## config.mk

```make
export PLATFORM = ihp-sg13g2
export DESIGN_NAME = mux2to1_32bit
export DESIGN_NICKNAME = d
export VERILOG_FILES = /design/src/rtl/mux2to1_pkg.sv /design/src/rtl/mux2to1_core.sv /design/src/rtl/mux2to1_32bit.sv
export SDC_FILE = /design/constraint.sdc
export NUM_CORES = 1
export LEC_CHECK = 0
export BUFFER_PORTS_ARGS = -buffer_cell sg13g2_buf_2
export CORE_AREA = 20 20 128 131
export DETAILED_ROUTE_END_ITERATION = 16
export DIE_AREA = 0 0 148 151
export GPL_ROUTABILITY_DRIVEN = 0
export PLACE_DENSITY = 0.81
export SLEW_MARGIN = 40
export SYNTH_ARGS = -nofsm -noshare
export SYNTH_HDL_FRONTEND = slang
export SYNTH_HIERARCHICAL = 1
export SYNTH_SLANG_ARGS = --single-unit
```

## constraint.sdc

```tcl
create_clock -name clk -period 1.1 [get_ports clk]
set_input_delay 0.33 -clock clk [delete_from_list [all_inputs] [get_ports clk]]
set_output_delay 0.33 -clock clk [all_outputs]
set_load 0.01 [all_outputs]
```

## src/rtl/mux2to1_pkg.sv

```systemverilog
// Shared defaults and select encodings for the 2:1 word selector.
// Optional parity is enabled by defining MUX2TO1_PARITY_EN.
package mux2to1_pkg;

  localparam int DEF_WIDTH = 32;
  localparam int DEF_CNT_W = 16;

  localparam logic SEL_IN1 = 1'b0;
  localparam logic SEL_IN2 = 1'b1;

  typedef logic [DEF_WIDTH-1:0] word_t;

endpackage

```

## src/rtl/mux2to1_core.sv

```systemverilog
// Purely combinational 2:1 select, plus even parity of the result when
// MUX2TO1_PARITY_EN is defined (parity output tied low otherwise).
module mux2to1_core
  import mux2to1_pkg::*;
#(
  parameter int WIDTH = DEF_WIDTH
) (
  input  logic             ctrl,
  input  logic [WIDTH-1:0] in1,
  input  logic [WIDTH-1:0] in2,
  output logic [WIDTH-1:0] out,
  output logic             par
);

  // Kept as ?: so an unknown ctrl merges in1/in2 bitwise in simulation.
  assign out = (ctrl == SEL_IN2) ? in2 : in1;

`ifdef MUX2TO1_PARITY_EN
  assign par = ^out;
`else
  assign par = 1'b0;
`endif

endmodule

```

## src/rtl/mux2to1_32bit.sv

```systemverilog
// 2:1 datapath selector: zero-latency combinational output, plus a registered
// copy, captured select, saturating in2-select count and optional parity
// (MUX2TO1_PARITY_EN).
module mux2to1_32bit
  import mux2to1_pkg::*;
#(
  parameter int WIDTH = DEF_WIDTH,
  parameter int CNT_W = DEF_CNT_W
) (
  output logic [WIDTH-1:0] out,
  input  logic             ctrl,
  input  logic [WIDTH-1:0] in1,
  input  logic [WIDTH-1:0] in2,
  input  logic             clk,
  input  logic             rst,
  input  logic             in_valid,
  output logic [WIDTH-1:0] out_q,
  output logic             out_valid,
  output logic             sel_q,
  output logic [CNT_W-1:0] sel2_cnt,
  output logic             out_par,
  output logic             out_par_q
);

  mux2to1_core #(.WIDTH(WIDTH)) u_core (
    .ctrl (ctrl),
    .in1  (in1),
    .in2  (in2),
    .out  (out),
    .par  (out_par)
  );

  // Valid semantics: a beat is accepted on any non-reset posedge where
  // in_valid is high (no back-pressure). out_valid pulses for exactly one
  // cycle per accepted beat; out_q/sel_q hold their last accepted values.
  logic [WIDTH-1:0] data_q, data_d;
  logic             valid_q, valid_d;
  logic             sel_bit_q, sel_bit_d;
  logic [CNT_W-1:0] cnt_q, cnt_d;

  always_comb begin
    data_d    = data_q;
    sel_bit_d = sel_bit_q;
    valid_d   = in_valid;
    cnt_d     = cnt_q;
    if (in_valid) begin
      data_d    = out;
      sel_bit_d = ctrl;
      if (ctrl == SEL_IN2 && cnt_q != {CNT_W{1'b1}}) begin
        cnt_d = cnt_q + CNT_W'(1);
      end
    end
  end

  always_ff @(posedge clk) begin
    if (rst) begin
      data_q    <= '0;
      valid_q   <= 1'b0;
      sel_bit_q <= 1'b0;
      cnt_q     <= '0;
    end else begin
      data_q    <= data_d;
      valid_q   <= valid_d;
      sel_bit_q <= sel_bit_d;
      cnt_q     <= cnt_d;
    end
  end

`ifdef MUX2TO1_PARITY_EN
  logic par_q, par_d;

  always_comb begin
    par_d = par_q;
    if (in_valid) begin
      par_d = out_par;
    end
  end

  always_ff @(posedge clk) begin
    if (rst) begin
      par_q <= 1'b0;
    end else begin
      par_q <= par_d;
    end
  end

  assign out_par_q = par_q;
`else
  assign out_par_q = 1'b0;
`endif

  assign out_q     = data_q;
  assign out_valid = valid_q;
  assign sel_q     = sel_bit_q;
  assign sel2_cnt  = cnt_q;

endmodule

```

After elaboration in Yosys (flattened, before gate mapping):

Index checks and enable logic that the tools add are counted.
Widths: inputs -> output; s select.

* bits in registers: 50
* output and inout port bits: 84

* reductions and logical operators: 2
* equality and inequality tests: 1
* muxes and demuxes: 1
* $add $sub $neg: 1

Operators with widths (number)
* $mux 32: 1
* $add 16x1->16 const B: 1
* $ne 16x16->1 const B: 1
* $reduce_and 2->1: 1
* $logic_and 1x1->1: 1

Longest topological paths before layout:

Gate-level depths: netlist of run 1.

* depth after elaboration: 3
* mapped depth: 6
* depth with buffers taken out: 4

Cells and area by module:

The synthesis of run 1 kept the hierarchy.

Modules (own cells, without submodules)
* mux2to1_32bit: cells an instance 241, area each 4140.5 um2, instances 1
* mux2to1_core: cells an instance 38, area each 780.2 um2, instances 1

Worst setup path before layout of run 1:

No wires, ideal clock.

* path type: input to register
* start: input in_valid
* end: register cnt_q[7] (netlist: sel2_cnt[7])
* library setup time: 0.122 ns
* stages on the path: 5
* buffers on the path: 1
* arrival: 1.028 ns
* slack: -0.050 ns
* required time: 0.978 ns
* cells stage by stage: buf_8 -> nand4_1 -> or2_2 -> nor3_1 -> mux2_1

* longest elaborated chain between the ends: 1

Ends and longest elaborated chain
* from (decl): RTL line mux2to1_32bit.sv:16 `input logic in_valid,`
* $reduce_and 2->1 (no line)
* to (signal assigned): RTL line mux2to1_32bit.sv:65 `cnt_q <= cnt_d;`
* to (decl): RTL line mux2to1_32bit.sv:39 `logic [CNT_W-1:0] cnt_q, cnt_d;`

No other way between the ends.
A chain may end at the register's enable or synchronous reset.

Final worst setup path of run 1:

* start: input ctrl
* end: output out[2]

* longest elaborated chain between the ends: 1

Ends and longest elaborated chain
* from (decl): RTL line mux2to1_32bit.sv:11 `input logic ctrl,`
* $mux 32: RTL line mux2to1_core.sv:16 `assign out = (ctrl == SEL_IN2) ? in2 : in1;`
* to (decl): RTL line mux2to1_32bit.sv:10 `output logic [WIDTH-1:0] out,`

No other way between the ends.

==> reports/results.ini, run 1 <==
[die]
die_h_um = 151
placementRows = 28
die_area_um2 = 22300
nWellTaps = 0
fp.coreArea_um2 = 11400
die_x_um = 148
ioPinCount = 152
start_util = 0.432

[status]
status = finished with violations
violations = negative setup slack

[setup_path]
crit_type = in2out
rrSetupSlack_ns = 0.05
reg2reg_to = sel2_cnt[14]
r2r_cells = 5
arrival_ns = 0.81
startpoint_type = primary input
cp.required_ns = 0.77
crit_path_end_kind = output pin
r2r_start = sel2_cnt[5]
cp_max_fo = 8

[hold_path]
holdPathEnd = out_q[3]
min_path_type = reg2reg
hold_depth = 2
hp-start = out_q[3]

[clock_tree]
clockBufferDepth = 2
cts_buffers = 9
cts-root-buf = buf_4
cts.clk_slew.worst_paths_ns = 0.05
clock_latency_ns = 0.23
cts_max_level = 3
clock-sinks = 50
cts_tree = done
hold_buffers = 0

[yosys]
synth.top_cell.area_share = 0.498
netlist-cell-type-count = 27
syn_area_um2 = 4920
synth-compound-area-share = 0.0848
seq_area_frac_synth = 0.498
ys_top_cells_by_count = 67 x nand2_1, 50 x dfrbpq_1, 42 x a21oi_1
synth_area_leaders = dfrbpq_1 50%, mux2_1 13%, nand2_1 9.9%
synth_xor_area_frac = 0
synthFlopType = dfrbpq_1
netlist_instances = 279
synthSimpleGateAreaFrac = 0.205
yosysMostFrequentCell = nand2_1
muxShareOfSynthArea = 0.137
synth_top_area_cell = dfrbpq_1
synth_warnings = 4
ys_seq_elements = 50
synth_comb_area_leader = simple AND/OR/NAND/NOR gates
postSynthAreaPerCell_um2 = 17.6

[placed_design]
dp_slack_ns = -0.161
dp_hpwl_um = 11100
port_buffers = 149
place_area_um2 = 7050

[routing]
wl_um = 13800
final_antenna_net_count = 0
wl_per_cell_um = 23.3
vias = 2858
viasPerCell = 4.85
dr.pass1.iters = 4
drt_iter0_markers = 160
drc_errors = 0

[timing]
slew_violations = 0
timing.slew.headroom = 0.925
rsz0062_at_grt = yes
fmax_ghz = 0.881
final.setup.tns_ns = -0.613
layout_min_cycle_time_ns = 1.14
fanout_violations = 0
worst_slack_ns = -0.0355
fin_skew_ns = 0.00413
finalHoldViolations = 0
worst_slew_pin_slew_ns = 0.187
finalSetupViolCount = 30
period_share = 1.03

[job]
drv_cap = 0

[grt]
grt_usage = 0.0825
grt_pass1_wl_um = 20000
grt_overflow = 0
antenna_found_initial = 0
grt_pass1_vias = 2955
grt_max_degree = 9

[power]
p_per_area_nw_per_um2 = 507
peakVddDrop_v = 0.00941
p_total_mw = 3.90
p_leak_nw = 279

[cells_and_area]
area.growth.synth_to_final_pct = 56.4
final_nets = 653
antenna_cells = 0
stdcell_area_um2 = 7690
drive_gt1_frac = 0.334

how the worst max path moves through the flow:
stage,from,end,slack [ns],cells after the start
6_report,ctrl,out[2],-0.04,5
4_1_cts,ctrl,out[29],-0.05,5
3_5_place_dp,ctrl,sel2_cnt[12],-0.16,7
5_1_grt,ctrl,out[4],-0.06,5
3_3_place_gp,ctrl,sel2_cnt[14],-0.10,6
2_1_floorplan,in_valid,sel2_cnt[10],-0.04,5
worst max-delay path: stages:
cell and delay, ns:
buf_16 0.05, buf_16 0.07, buf_2 0.08, mux2_1 0.17
buf_2 0.10
routing by layer:
layer / up-vias / global-route usage / wire length, um
Metal1: 1549 / - / -
Metal2: 1258 / 0.213 / 7540
Metal3: 51 / 0.128 / 5900
Metal4: 0 / 0 / 302
Metal5: - / 0 / 0
metrics by stage:
stage                     hold slack (ns)   util  instances
after CTS                           0.306  0.659        568
after global placement              0.286  0.620        535
after detailed placement            0.291  0.620        535
after floorplan                     0.303      -        328
after global routing                0.320  0.676        589
final                               0.301  0.676        589
final cells by class:
class | count | area (um2)
repair buffers | 266 | 2530
clock buffers | 9 | 131
fillers | 574 | 3690
flip-flops and latches | 50 | 2450
inverters | 6 | 32.7
tie cells | 52 | 377
multi-input cells | 200 | 2140
clock inverters | 6 | 32.7
registers in the layout, summed over array words and instances (netlist names):
signal and count:
out_valid 1, sel2_cnt 16, sel_q 1, out_q 32
cell usage in the layout (no fill, tap or decap), drive strengths merged:
master	instances
a21oi	42
dfrbpq	50
and4	3
mux2	37
inv	12
nand4	5
tiehi	50
nor2	9
buf	275
tielo	2
o21ai	4
nand3b	2
nor4	2
nand3	2
and3	2
or3	2
nor3	13
and2	1
nor2b	8
or2	1
nand2	67
what timing repair did:
action / CTS / global route
pin swaps: 1 / 9
setup buffers: 18 / 21
endpoints found under the setup margin: 33 / 42
resized for setup: 10 / 10
cell families (layout without fill, tap and decap cells):
kind of cell,after synthesis,in the layout
flip-flops,50,50
AND/OR/NAND/NOR,117,117
other,3,52
buffers and inverters,26,287
multiplexers,37,37
AO/OA/AOI/OAI,46,46
power breakdown:
| part | total [mW] | internal [mW] | switching, mW |
|---|---|---|---|
| Combinational | 0.620 | 0.338 | 0.283 |
| Clock | 0.715 | 0.318 | 0.397 |
| Sequential | 2.56 | 2.54 | 0.0243 |
| Total | 3.90 | 3.19 | 0.704 |
No activity file was read; power rests on OpenSTA's default activity.
==> inputs of run 2 (changes only) <==
CORE_AREA = 20 20 120 123   (was 20 20 128 131)
DIE_AREA = 0 0 140 143   (was 0 0 148 151)
PLACE_DENSITY = 0.89   (was 0.81)
clock period = 1.45 ns   (was 1.1 ns; I/O delays follow)
==> run 2 against run 1 <==
Worst setup slack improved by 0.072 ns. Largest power group unchanged. Power shrank 26%. Routed wire length is 6.8% lower. Clock-buffer cell count did not move. The run now ends clean. Clock power down 24%.
==> reports/results.ini, run 2 (same netlist as run 1, synthesis figures left out) <==
[status]
status = completed

[power]
p_leak_nw = 219  ; -21%
peakVddDrop_v = 0.00547  ; -42%
p_total_mw = 2.88  ; -26%
p_per_area_nw_per_um2 = 418  ; -18%

[clock_tree]
cts_buffers = 9  ; unchanged
hold_buffers = 0  ; unchanged
cts.clk_slew.worst_paths_ns = 0.05  ; about the same
cts_max_level = 3  ; unchanged
cts_tree = done
clock-sinks = 50  ; unchanged
cts-root-buf = buf_4
clockBufferDepth = 2  ; unchanged
clock_latency_ns = 0.23  ; about the same

[die]
die_x_um = 140  ; -5.4%
nWellTaps = 0  ; unchanged
die_area_um2 = 20000  ; -10%
die_h_um = 143  ; -5.3%
ioPinCount = 152  ; unchanged
placementRows = 26  ; -7.1%
fp.coreArea_um2 = 9810  ; -14%
start_util = 0.501  ; +0.0691

[routing]
drt_iter0_markers = 162  ; +1.3%
drc_errors = 0  ; unchanged
dr_wl_metal3_um = 5080  ; -14%
dr.pass1.iters = 4  ; unchanged
vias = 2621  ; -8.3%
wl_metal2_um = 7390  ; -2.0%
final_antenna_net_count = 0  ; unchanged
viasPerCell = 5.00  ; +3.1%
wl_per_cell_um = 24.5  ; +4.8%
metal4WireLength_um = 340  ; +13%
wl_um = 12800  ; -6.8%

[timing]
fin_skew_ns = 0.00263  ; -0.00149 ns
fanout_violations = 0  ; unchanged
layout_min_cycle_time_ns = 1.41
timing.slew.headroom = 0.882  ; -0.0429
rsz0062_at_grt = no
finalHoldViolations = 0  ; unchanged
fmax_ghz = 0.708
period_share = 0.975
slew_violations = 0  ; unchanged
finalSetupViolCount = 0  ; -100%
worst_slew_pin_slew_ns = 0.295  ; +0.108 ns
final.setup.tns_ns = 0  ; +0.613 ns

[setup_path]
rrSetupSlack_ns = 0.22  ; +0.17 ns
reg2reg_to = sel2_cnt[6]
cp.required_ns = 1.02  ; +0.25 ns
cp_max_fo = 8  ; unchanged
crit_type = in2out
arrival_ns = 0.98  ; +0.17 ns
startpoint_type = primary input
crit_path_end_kind = output pin
r2r_start = sel2_cnt[0]
r2r_cells = 5  ; unchanged

[cells_and_area]
num-fill-cells = 493  ; -14%
regArea_um2 = 2450  ; -0.15%
drive_gt1_frac = 0.326  ; -0.00813
final_cell_mix = 151 x buf_2, 67 x nand2_1, 50 x dfrbpq_1, 50 x tiehi, 46 x buf_1
antenna_cells = 0  ; unchanged
final_nets = 588  ; -10%
fin_cells = 524  ; -11%
largest_register_ffs = 32  ; unchanged
stdcell_area_um2 = 6900  ; -10%
area.growth.synth_to_final_pct = 40.3
layout_commonest_cell = buf_2
multi_input_area_um2 = 2100  ; -1.9%

[placed_design]
port_buffers = 149  ; unchanged
dp_hpwl_um = 10800  ; -2.6%
placedCellCount = 508  ; -5.0%
place_area_um2 = 6710  ; -4.9%

[grt]
grt_usage = 0.0892  ; +0.00671
grt_overflow = 0  ; unchanged
grt_max_degree = 9  ; unchanged
grt_pass1_vias = 2735  ; -7.4%
antenna_found_initial = 0  ; unchanged
grt_pass1_wl_um = 19500  ; -2.6%

[hold_path]
min_path_type = reg2reg
hold_depth = 2  ; unchanged
holdPathEnd = out_q[21]
hp-start = out_q[21]

[job]
drv_cap = 0  ; unchanged

## run 2: cell types whose count changed in the layout (fill, tap and decap cells not counted)
cell / previous run / this run
buf_2: 160 / 151
dfrbpq_2: 2 / 0
dfrbpq_1: 48 / 50
buf_8: 9 / 2
nor3_1: 6 / 10
buf_4: 10 / 11
nor3_2: 7 / 3
nor4_1: 0 / 1
nor4_2: 2 / 1
buf_16: 4 / 0
buf_1: 92 / 46
## run 2: timing repair
item | CTS | global route
gates resized for setup | 5 | 0
endpoints found under the setup margin | 14 | 0
endpoints found under the hold margin | 0 | 0
setup buffers | 1 | 0
## run 2: stage by stage
stage,worst slack [ns],hold WS [ns],util
2_1_floorplan,0.195,0.303,-
3_3_place_gp,-0.00157,0.289,0.683
3_5_place_dp,-0.181,0.293,0.684
4_1_cts,0.0251,0.307,0.704
5_1_grt,0.00550,0.317,0.704
6_report,0.0367,0.307,0.704
## run 2: area by class of cell
type | instances | share of cell area
multi-input cells | 200 | 0.304
inverters | 6 | 0.00473
clock buffers | 9 | 0.0189
tie cells | 52 | 0.0547
repair buffers | 201 | 0.258
clock inverters | 6 | 0.00473
flip-flops and latches | 50 | 0.355
## run 2: where the power goes
part / switching [mW] / total (mW) / internal, mW
sequential: 0.0205 / 1.95 / 1.93
clock: 0.304 / 0.546 / 0.241
combinational: 0.192 / 0.392 / 0.199
## run 2: how the worst max path moves through the flow
stage | start | to
2_1_floorplan | in_valid | sel2_cnt[7]
3_3_place_gp | ctrl | out[31]
3_5_place_dp | ctrl | out[16]
4_1_cts | ctrl | out[16]
5_1_grt | ctrl | out[17]
6_report | ctrl | out[16]
## run 2: routing by layer
| metal | vias to the layer above | share of wire | track usage |
|---|---|---|---|
| Metal1 | 1421 | - | - |
| Metal2 | 1147 | 0.58 | 0.250 |
| Metal3 | 53 | 0.40 | 0.125 |
| Metal4 | 0 | 0.027 | 0 |
| Metal5 | - | 0 | 0 |
## run 2: worst max-delay path, stage by stage
cell and delay (ns):
buf_4 0.10, buf_8 0.09, buf_8 0.08, mux2_1 0.18, buf_2 0.10
==> inputs of run 3 (changes only) <==
GPL_TIMING_DRIVEN = 0   (was unset)
==> run 3 against run 2 <==
Clock skew is essentially flat. Non-clock buffer count shrank 16. Global-route usage shrank 0.29 points. Power grew 0.62%. Core utilization grew 0.87 points. Sequential power is essentially flat. Critical path type unchanged. Largest cell class unchanged.
==> reports/results.ini, run 3 (same netlist as run 1, synthesis figures left out) <==
[grt]
grt_max_degree = 9  ; unchanged
grt_overflow = 0  ; unchanged
grt_pass1_wl_um = 18800  ; -3.6%
antenna_found_initial = 0  ; unchanged
grt_usage = 0.0863  ; -0.00291
grt_pass1_vias = 2670  ; -2.4%

[cells_and_area]
regArea_um2 = 2450  ; unchanged
fin_cells = 508  ; -3.1%
num-fill-cells = 487  ; -1.2%
multi_input_area_um2 = 2100  ; unchanged
final_cell_mix = 147 x buf_2, 67 x nand2_1, 50 x dfrbpq_1, 50 x tiehi, 42 x a21oi_1
final_nets = 572  ; -2.7%
largest_register_ffs = 32  ; unchanged
drive_gt1_frac = 0.339  ; +0.0122
antenna_cells = 0  ; unchanged
layout_commonest_cell = buf_2
area.growth.synth_to_final_pct = 42.0

[setup_path]
cpMaxStageDelayCell = mux2_1
cp.required_ns = 1.02  ; about the same
cp_max_fo = 8  ; unchanged
r2r_cells = 4  ; -1
crit_family = buffers and inverters
crit_buf_inv = 5  ; +1
crit_path_end = out[21]
path_common_cell = buf_16
worst-path-stages = 6  ; +1
path_cells = buf_8 -> buf_16 -> buf_16 -> buf_16 -> mux2_1 -> buf_2
r2r_start = sel2_cnt[2]
rrSetupSlack_ns = 0.18  ; -0.04 ns
arrival_ns = 0.99  ; about the same
startpoint_type = primary input
critical_path.startpoint = ctrl
reg2reg_to = sel2_cnt[2]
crit_type = in2out
crit_path_end_kind = output pin
cp_slowest_stage_delay_ns = 0.16  ; -0.02 ns

[routing]
final_antenna_net_count = 0  ; unchanged
wl_um = 12800  ; -0.10%
drc_errors = 0  ; unchanged
dr.pass1.iters = 4  ; unchanged
wl_per_cell_um = 25.2  ; +3.0%
vias = 2586  ; -1.3%
viasPerCell = 5.09  ; +1.8%
drt_iter0_markers = 134  ; -17%

[timing]
fanout_violations = 0  ; unchanged
rsz0062_at_grt = no
timing.slew.headroom = 0.871  ; -0.0118
worst_slew_pin_slew_ns = 0.325  ; +0.0295 ns
finalSetupViolCount = 0  ; unchanged
hold_slack_ns = 0.307  ; +0.00000500 ns
worst_slack_ns = 0.0298  ; -0.00692 ns
period_share = 0.979  ; +0.00477
slew_violations = 0  ; unchanged
fmax_ghz = 0.704  ; -0.49%
fin_skew_ns = 0.00242  ; -0.000211 ns
finalHoldViolations = 0  ; unchanged
layout_min_cycle_time_ns = 1.42  ; +0.00692 ns

[clock_tree]
cts_max_level = 3  ; unchanged
hold_buffers = 0  ; unchanged
clock-sinks = 50  ; unchanged
cts-root-buf = buf_4
cts_tree = done
clock_latency_ns = 0.23  ; about the same
clockBufferDepth = 2  ; unchanged
cts_buffers = 9  ; unchanged
cts.clk_slew.worst_paths_ns = 0.05  ; about the same

[power]
p_leak_nw = 218  ; -0.58%
p_per_area_nw_per_um2 = 415  ; -0.61%
peakVddDrop_v = 0.0208  ; +280%

[die]
die_area_um2 = 20000  ; unchanged
die_h_um = 143  ; unchanged
nWellTaps = 0  ; unchanged
placementRows = 26  ; unchanged
start_util = 0.501  ; unchanged
fp.coreArea_um2 = 9810  ; unchanged
ioPinCount = 152  ; unchanged
die_x_um = 140  ; unchanged

[hold_path]
hold_depth = 2  ; unchanged
min_path_type = reg2reg

[placed_design]
dp_hpwl_um = 10700  ; -1.1%
dp_slack_ns = -0.249  ; -0.0673 ns
port_buffers = 147  ; -1.3%
placedCellCount = 489  ; -3.7%

[job]
drv_cap = 0  ; unchanged

[status]
status = completed

-- run 3: metrics by stage --
step            util  setup TNS (ns)  area, um2  power, mW
6_report       0.712               0       6990       2.90
5_1_grt        0.712               0       6990       3.00
4_1_cts        0.712               0       6990       2.92
3_5_place_dp   0.684           -4.97       6710       2.37
3_3_place_gp   0.674               0       6610       2.35
2_1_floorplan      -               0       5280       2.17
-- run 3: worst min-delay path by stage --
stage / start / to / slack (ns)
2_1_floorplan: out_q[21] / out_q[21] / 0.30
3_3_place_gp: out_q[21] / out_q[21] / 0.29
3_5_place_dp: out_q[3] / out_q[3] / 0.30
6_report: out_q[21] / out_q[21] / 0.31
4_1_cts: out_q[21] / out_q[21] / 0.31
5_1_grt: out_q[0] / out_q[0] / 0.32
-- run 3: final cells by class --
| class | instances | area share |
|---|---|---|
| Buffer | 20 | 0.0452 |
| Multi-Input combinational cell | 200 | 0.301 |
| Sequential cell | 50 | 0.350 |
| Timing Repair Buffer | 165 | 0.222 |
| Inverter | 6 | 0.00467 |
| Clock inverter | 6 | 0.00467 |
| Clock buffer | 9 | 0.0187 |
| Tie cell | 52 | 0.0540 |
-- run 3: per-layer routing --
layer / vias up / wire (um) / track usage / part of all wire
Metal5: - / 0 / 0 / 0
Metal4: 0 / 342 / 0.00529 / 0.027
Metal3: 44 / 5360 / 0.128 / 0.42
Metal2: 1148 / 7100 / 0.226 / 0.55
Metal1: 1394 / - / - / -
-- run 3: tightest hold or removal path, delay by kind of cell (launching register included) --
kind             cells  cell delay [ns]
AO/OA/AOI/OAI        1             0.05
flip-flops           1             0.18
AND/OR/NAND/NOR      1             0.03
-- run 3: power breakdown --
group,internal [mW],switching [mW]
clock,0.241,0.304
combinational,0.217,0.194
sequential,1.93,0.0189
-- run 3: what timing repair did --
action | in CTS | in global routing
setup endpoints to repair | 24 | 0
setup buffers | 4 | 0
resized for setup | 12 | 0
